[src/rtl/logic16_chk_pkg.sv]
// logic16_chk_pkg: op encodings and FSM state type for the logic16 result checker
package logic16_chk_pkg;
    localparam logic [1:0] OP_AND  = 2'b00;
    localparam logic [1:0] OP_OR   = 2'b01;
    localparam logic [1:0] OP_XOR  = 2'b10;
    localparam logic [1:0] OP_NAND = 2'b11;
    typedef enum logic [1:0] {IDLE, RUN, DONE} state_t;
endpackage

[src/rtl/logic16_ref_unit.sv]
// logic16_ref_unit: combinational reference model producing the expected logic result
module logic16_ref_unit
    import logic16_chk_pkg::*;
#(
    parameter int WIDTH = 16
) (
    input  logic [WIDTH-1:0] a,
    input  logic [WIDTH-1:0] b,
    input  logic [1:0]       op,
    output logic [WIDTH-1:0] exp_y
);
    always_comb begin
        exp_y = (op == OP_AND) ? (a & b) :
                (op == OP_OR)  ? (a | b) :
                (op == OP_XOR) ? (a ^ b) : ~(a & b);
    end
endmodule

[config.mk]
export PLATFORM = asap7
export DESIGN_NAME = logic16_ref_unit
export DESIGN_NICKNAME = d
export VERILOG_FILES = /design/src/rtl/logic16_chk_pkg.sv /design/src/rtl/logic16_ref_unit.sv
export SDC_FILE = /design/constraint.sdc
export NUM_CORES = 1
export LEC_CHECK = 0
export ABC_AREA = 0
export BUFFER_PORTS_ARGS = -buffer_cell BUFx2_ASAP7_75t_R
export CELL_PAD_IN_SITES_DETAIL_PLACEMENT = 1
export CELL_PAD_IN_SITES_GLOBAL_PLACEMENT = 2
export CORE_MARGIN = 2
export CORE_UTILIZATION = 22
export CORNER = BC
export DETAILED_ROUTE_END_ITERATION = 8
export PLACE_DENSITY_LB_ADDON = 0.08
export SLEW_MARGIN = 10
export SYNTH_ARGS = -nofsm -noshare
export SYNTH_HDL_FRONTEND = slang
export SYNTH_SLANG_ARGS = --single-unit
[constraint.sdc]
# times in ps, capacitances in fF
create_clock -name vclk -period 80
set_input_delay 8 -clock vclk [all_inputs]
set_output_delay 8 -clock vclk [all_outputs]
set_load 0.5 [all_outputs]
==> results.sh, run 1 <==
export IMPL_initial_core_util_pct=23.8
export IMPL_vias=955
export IMPL_wl_m3_um=136
export IMPL_grt_usage_pct=3.63
export IMPL_max_freq_mhz=9970
export IMPL_failed_checks="setup timing"
export IMPL_wl_m2_um=113
export IMPL_pre_cts_ws_ps=-30.0
export IMPL_synth_fa_ha_area_share_pct=24.0
export IMPL_status="finished with violations"
export IMPL_critPathArrivalTime_ps=92
export IMPL_hold_viol=0
export IMPL_wl_m4_um=38
export IMPL_register_area_um2=0
export IMPL_multi_input_area_um2=7.93
export IMPL_dp_cells=163
export IMPL_ir_drop_v=0.00279
export IMPL_routed_wl_um=324
export IMPL_rsz0062_at_grt="true"
export IMPL_firstDrtPassIters=2
export IMPL_pin_count=50
export IMPL_nClkBuffers=0
export IMPL_synth_seq_area_share_pct=0
export IMPL_yosys_warnings=1
export IMPL_synth_comb_area_leader="simple AND/OR/NAND/NOR gates"
export IMPL_yosys_area_top_type="NAND3x1"
export IMPL_grt_pass1_wl_um=516
export IMPL_core_area_um2=36.9
export IMPL_seq_cell_count=0
export IMPL_core_rowCount=22
export IMPL_drc=0
export IMPL_overflow=0
export IMPL_synth_area_top_cells="NAND3x1 (29%), MAJx2 (24%), OA211x2 (21%)"
export IMPL_slew_viol_final=0
export IMPL_vias_per_cell=5.72
export IMPL_fin_cells=167
export IMPL_cap_violations=0
export IMPL_hold_class="input pin to output pin"
export IMPL_antenna_cells=0
export IMPL_gp_congestion=0.501
export IMPL_cts_hold_repair_buffers=0
export IMPL_final_fill_count=259
export IMPL_tightest_slew_ps=19.0
export IMPL_p_leak_nw=10.0
export IMPL_wl_per_cell_um=1.94
export IMPL_syn_nets=105
export IMPL_synthCells=71
export IMPL_avgSynthCellArea_um2=0.123
export IMPL_die_y_um=10.3
export IMPL_netlist_cell_type_count=8
export IMPL_syn_to_final_growth_pct=67.0
export IMPL_crit_type="input pin to output pin"
export IMPL_synth_compound_area_share_pct=21.3
export IMPL_post_dp_hpwl_um=264
export IMPL_setup_slack_ps=-20.3
export IMPL_yosysTopAreaCellShare_pct=29.3
export IMPL_drt_initial_drc_count=5
export IMPL_synthXorXnorAreaFrac_pct=0
export IMPL_start_kind="input pin"
export IMPL_synth_area_um2=8.76
export IMPL_synth_simple_area_share_pct=45.3
export IMPL_die_area_um2=106
export IMPL_required_ps=72
export IMPL_cp_max_fo=8
export IMPL_min_path_cells=4
export IMPL_portBuffers=50
export IMPL_setup_viol=16
export IMPL_synth_common_cells="MAJx2 (16), NAND3x1 (16), OA211x2 (16), OR3x1 (16), BUFx6f (3)"
export IMPL_grt_pass1_vias=1024
export IMPL_grt_max_degree=9
export IMPL_ant_nets=0
export IMPL_die_w_um=10.3
export IMPL_finalCriticalPeriod_ps=100
export IMPL_nNetsFinal=159
export IMPL_powerDensity_nw_per_um2=17600
export IMPL_relSlewSlack_pct=94.1
export IMPL_critPathCaptureType="output pin"
export IMPL_min_period_over_period_pct=125
export IMPL_drive_above_1_share_pct=74.0
## layout make-up
class	instances	area share, %
Multi-Input combinational cell	64	54.2
Tap cell	44	8.76
Timing Repair Buffer	59	37.1
## per-layer routing
| metal | vias to the layer above | part of all wire [%] | GRT usage (%) |
|---|---|---|---|
| M1 | 390 | - | - |
| M2 | 482 | 35 | 6.86 |
| M3 | 56 | 42 | 6.65 |
| M4 | 27 | 12 | 2.19 |
| M5 | 0 | 11 | 2.14 |
| M6 | 0 | 0 | 0 |
| M7 | - | 0 | 0 |
## worst max-delay path, stage by stage
cell     delay (ps)
BUFx12f          11
BUFx12f          13
OR3x1            19
OA211x2          25
BUFx3            13
## cell usage in the layout (no fill, tap or decap)
cell type  Yosys  final
BUFx6f         3      3
MAJx2         16     16
OA211x2       16     16
BUFx2          1     34
BUFx12f        0      3
BUFx4f         2      2
NAND3x1       16     16
OR3x1         16     16
BUFx3          1     17
## power by group
| part | switching (W) | internal, W | leakage [nW] |
|---|---|---|---|
| Sequential | 0 | 0 | 0 |
| Clock | 0 | 0 | 0 |
| Combinational | 0.0000974 | 0.000160 | 10.0 |
| Total | 0.0000974 | 0.000160 | 10.0 |
## metrics by stage
stage                     power (W)  utilization, %  hold slack, ps  TNS, ps  cell area (um^2)
after floorplan            0.000118               -            38.7    -1.24              8.76
after global placement     0.000226            36.7            68.1     -463              13.5
after detailed placement   0.000230            36.7            68.7     -469              13.5
after CTS                  0.000262            39.6            67.9     -301              14.6
after global routing       0.000270            39.7            69.3     -338              14.6
final                      0.000257            39.7            67.4     -300              14.6
## logic make-up after synthesis
| group | after synthesis |
|---|---|
| simple gates | 32 |
| fa+ha+maj | 16 |
| compound gates | 16 |
| buf+inv | 7 |
## what timing repair did
item,in CTS,in global routing
pin swaps,18,1
endpoints found under the setup margin,16,16
gates cloned,4,0
gates resized for setup,28,1
setup buffers,0,0
## worst paths after layout
kind              start  slack (ps)   endpoint
hold / removal    a[13]          67  exp_y[13]
setup / recovery  op[0]         -20   exp_y[4]
Note: power is estimated with default switching activity, not from simulation.
==> run 2, diff against run 1 <==
--- a/config.mk
+++ b/config.mk
@@ -9,6 +9,7 @@
 export BUFFER_PORTS_ARGS = -buffer_cell BUFx2_ASAP7_75t_R
 export CELL_PAD_IN_SITES_DETAIL_PLACEMENT = 1
 export CELL_PAD_IN_SITES_GLOBAL_PLACEMENT = 2
+export CORE_ASPECT_RATIO = 0.8
 export CORE_MARGIN = 2
 export CORE_UTILIZATION = 22
 export CORNER = BC
==> results.sh, run 2 (same netlist as run 1, synthesis figures left out) <==
export IMPL_status="finished with violations"
export IMPL_failed_checks="setup timing"
export IMPL_setup_slack_ps=-20.7
export IMPL_hold_viol=0
export IMPL_seq_cell_count=0
export IMPL_mostFrequentLayoutCell="BUFx2"
export IMPL_cts_hold_repair_buffers=0
export IMPL_portBuffers=50
export IMPL_die_area_um2=107
export IMPL_drive_above_1_share_pct=75.8
export IMPL_crit_type="input pin to output pin"
export IMPL_max_freq_mhz=9930
export IMPL_powerDensity_nw_per_um2=17700
export IMPL_min_path_cells=4
export IMPL_critPathArrivalTime_ps=93
export IMPL_cap_violations=0
export IMPL_setup_viol=16
export IMPL_p_leak_nw=10.7
export IMPL_critPathCaptureType="output pin"
export IMPL_gp_congestion=0.507
export IMPL_fin_area_um2=15.3
export IMPL_placed_cell_area_um2=14.3
export IMPL_grt_usage_pct=3.68
export IMPL_finalCriticalPeriod_ps=101
export IMPL_core_area_um2=37.6
export IMPL_overflow=0
export IMPL_tightest_slew_ps=18.5
export IMPL_required_ps=72
export IMPL_syn_to_final_growth_pct=75.0
export IMPL_antenna_cells=0
export IMPL_cp_max_fo=8
export IMPL_grt_pass1_wl_um=523
export IMPL_drc=0
export IMPL_final_fill_count=262
export IMPL_setup_tns_ps=-312
export IMPL_grt_max_degree=11
export IMPL_grt_pass1_vias=1017
export IMPL_nNetsFinal=168
export IMPL_die_w_um=11.1
export IMPL_wl_per_cell_um=1.92
export IMPL_register_area_um2=0
export IMPL_power_w=0.000271
export IMPL_multi_input_area_um2=7.93
export IMPL_nClkBuffers=0
export IMPL_firstDrtPassIters=2
export IMPL_hold_class="input pin to output pin"
export IMPL_cts_setup_buffers=0
export IMPL_ant_nets=0
export IMPL_post_dp_hpwl_um=267
export IMPL_routed_wl_um=330
export IMPL_die_y_um=9.65
export IMPL_pin_count=50
export IMPL_initial_core_util_pct=23.3
export IMPL_drt_initial_drc_count=20
export IMPL_vias_per_cell=5.85
export IMPL_layout_cells_most_common_list="BUFx2 (34), BUFx3 (26)"
export IMPL_core_rowCount=20
export IMPL_rsz0062_at_grt="true"
export IMPL_start_kind="input pin"
export IMPL_min_period_over_period_pct=126
export IMPL_ir_drop_v=0.00266
export IMPL_slew_viol_final=0
export IMPL_final_util_pct=40.8
export IMPL_pre_cts_ws_ps=-30.9
export IMPL_relSlewSlack_pct=94.2
export IMPL_vias=1007
==> run 2: layout make-up <==
type                       count  area share (%)
multi-input combinational     64            51.7
timing repair buffer          68            40.7
tap                           40            7.60
==> run 2: metal layers <==
metal	vias to the layer above	global-route usage, %	routed length, um
M1	408	-	-
M2	509	7.49	124
M3	60	7.21	141
M4	28	1.65	32
M5	2	1.61	31
M6	0	0	0
M7	-	0	0
==> run 2: stage by stage <==
stage / hold WS [ps] / cells
floorplan: 38.7 / 71
global placement: 67.6 / 169
detailed placement: 67.9 / 169
CTS: 67.1 / 172
global route: 68.6 / 172
finish: 66.8 / 172
==> run 2: final timing paths <==
| kind | start | endpoint |
|---|---|---|
| worst min-delay path | b[11] | exp_y[11] |
| worst max-delay path | op[0] | exp_y[9] |
==> run 2: report_power, final <==
group          leakage (nW)  total [W]  switching, W  internal (W)
logic                  10.7   0.000271      0.000101      0.000171
clock network             0          0             0             0
registers                 0          0             0             0
==> run 2: repair_timing <==
item                       4_1_cts  5_1_grt
gates cloned                     3        0
resized for setup               29        0
pin swaps                       24        0
setup endpoints to repair       16       16
==> run 2: worst max-delay path, cell delays in order <==
cell	delay, ps
BUFx12f	11
BUFx12f	13
OR3x1	20
OA211x2	25
BUFx3	13
==> run 3, diff against run 2 <==
--- a/config.mk
+++ b/config.mk
@@ -10,11 +10,11 @@
 export CELL_PAD_IN_SITES_DETAIL_PLACEMENT = 1
 export CELL_PAD_IN_SITES_GLOBAL_PLACEMENT = 2
 export CORE_ASPECT_RATIO = 0.8
-export CORE_MARGIN = 2
 export CORE_UTILIZATION = 22
 export CORNER = BC
 export DETAILED_ROUTE_END_ITERATION = 8
 export PLACE_DENSITY_LB_ADDON = 0.08
+export SKIP_LAST_GASP = 1
 export SLEW_MARGIN = 10
 export SYNTH_ARGS = -nofsm -noshare
 export SYNTH_HDL_FRONTEND = slang
==> results.sh, run 3 (same netlist as run 1, synthesis figures left out) <==
export IMPL_gp_congestion=0.479
export IMPL_drive_above_1_share_pct=74.0
export IMPL_seq_power_share_pct=0
export IMPL_failed_checks="setup timing"
export IMPL_max_freq_mhz=10100
export IMPL_p_leak_nw=9.98
export IMPL_syn_to_final_growth_pct=65.1
export IMPL_crit_chain="BUFx12f -> BUFx12f -> OR3x1 -> OA211x2 -> BUFx3"
export IMPL_cts_setup_buffers=0
export IMPL_status="finished with violations"
export IMPL_antenna_cells=0
export IMPL_die_y_um=7.65
export IMPL_slew_viol_final=0
export IMPL_cap_violations=0
export IMPL_grt_m3_usage_pct=9.19
export IMPL_startpoint="op[0]"
export IMPL_portBuffers=50
export IMPL_power_w=0.000256
export IMPL_crit_type="input pin to output pin"
export IMPL_seq_cell_count=0
export IMPL_placed_cell_area_um2=13.3
export IMPL_grt_max_degree=10
export IMPL_grt_usage_pct=4.85
export IMPL_wl_m3_um=112
export IMPL_min_period_over_period_pct=124
export IMPL_wl_m2_um=101
export IMPL_wl_per_cell_um=1.67
export IMPL_vias_per_cell=5.96
export IMPL_ant_nets=0
export IMPL_initial_core_util_pct=23.1
export IMPL_pwr_share_clk_pct=0
export IMPL_nNetsFinal=159
export IMPL_register_area_um2=0
export IMPL_start_kind="input pin"
export IMPL_ir_drop_v=0.00240
export IMPL_die_area_um2=69.2
export IMPL_min_path_cells=4
export IMPL_min_to="exp_y[10]"
export IMPL_nClkBuffers=0
export IMPL_cts_hold_repair_buffers=0
export IMPL_overflow=0
export IMPL_p_int_w=0.000159
export IMPL_busiest_layer="M2"
export IMPL_core_area_um2=37.9
export IMPL_hold_viol=0
export IMPL_use_m2_pct=10.9
export IMPL_mostFrequentLayoutCell="BUFx2"
export IMPL_final_fill_count=252
export IMPL_vias=972
export IMPL_crit_top_cell="BUFx12f"
export IMPL_tightest_slew_ps=21.5
export IMPL_hold_class="input pin to output pin"
export IMPL_die_w_um=9.06
export IMPL_layout_cells_most_common_list="BUFx2 (34), BUFx3 (17)"
export IMPL_critPathSlowestCell="OA211x2"
export IMPL_finalCriticalPeriod_ps=99.5
export IMPL_core_rowCount=20
export IMPL_m4_usage_pct=1.53
export IMPL_power_frac_comb_pct=100.0
export IMPL_critPathBufInv=3
export IMPL_critPathArrivalTime_ps=91
export IMPL_drc=0
export IMPL_crit_family="buffers and inverters"
export IMPL_hp_start="a[10]"
export IMPL_routed_wl_um=272
export IMPL_max_stage_delay_ps=25
export IMPL_p_sw_w=0.0000968
export IMPL_grt_pass1_wl_um=444
export IMPL_post_dp_hpwl_um=209
export IMPL_wl_m4_um=33
export IMPL_fin_area_um2=14.5
export IMPL_firstDrtPassIters=2
export IMPL_worst_hold_slack_ps=66.9
export IMPL_multi_input_area_um2=7.93
export IMPL_grt_pass1_vias=1032
export IMPL_cp_max_fo=7
export IMPL_rsz0062_at_grt="true"
export IMPL_drt_initial_drc_count=11
export IMPL_required_ps=72
export IMPL_relSlewSlack_pct=93.3
export IMPL_pin_count=50
export IMPL_powerDensity_nw_per_um2=17700
export IMPL_setup_slack_ps=-19.5
export IMPL_setup_viol=16
export IMPL_critPathCaptureType="output pin"
export IMPL_p_sw_share_pct=37.9
run 3: what timing repair did:
| item | in CTS | in global routing |
|---|---|---|
| gates cloned | 5 | 0 |
| gates resized for setup | 31 | 0 |
| pin swaps | 22 | 1 |
| setup endpoints to repair | 16 | 16 |
run 3: layout make-up:
type	instances	share of cell area (%)
multi-input cells	64	54.8
well taps	40	8.06
repair buffers	59	37.1
run 3: per-layer routing:
metal / vias up / part of all wire (%)
M1: 390 / -
M2: 486 / 37
M3: 71 / 41
M4: 25 / 12
M5: 0 / 8.8
M6: 0 / 0
M7: - / 0
run 3: worst max-delay path by stage:
stage                      to  slack [ps]  cells after the start
floorplan            exp_y[0]        -0.1                      4
CTS                 exp_y[10]         -19                      5
global route         exp_y[0]         -22                      5
global placement     exp_y[6]         -31                      5
detailed placement   exp_y[9]         -31                      5
finish               exp_y[0]         -19                      5
run 3: power by group through the flow:
stage	clock [W]	combinational (W)	sequential (W)
6_report	0	0.000256	0
5_1_grt	0	0.000267	0
4_1_cts	0	0.000259	0
3_5_place_dp	0	0.000226	0
3_3_place_gp	0	0.000224	0
2_1_floorplan	0	0.000118	0
run 3: stage by stage:
step / instances / TNS [ps] / worst slack, ps / util (%)
floorplan: 71 / -1.24 / -0.124 / -
detailed placement: 158 / -471 / -30.6 / 35.2
CTS: 163 / -292 / -19.0 / 38.2
global placement: 158 / -464 / -30.5 / 35.2
finish: 163 / -297 / -19.5 / 38.2
global route: 163 / -333 / -21.9 / 38.2
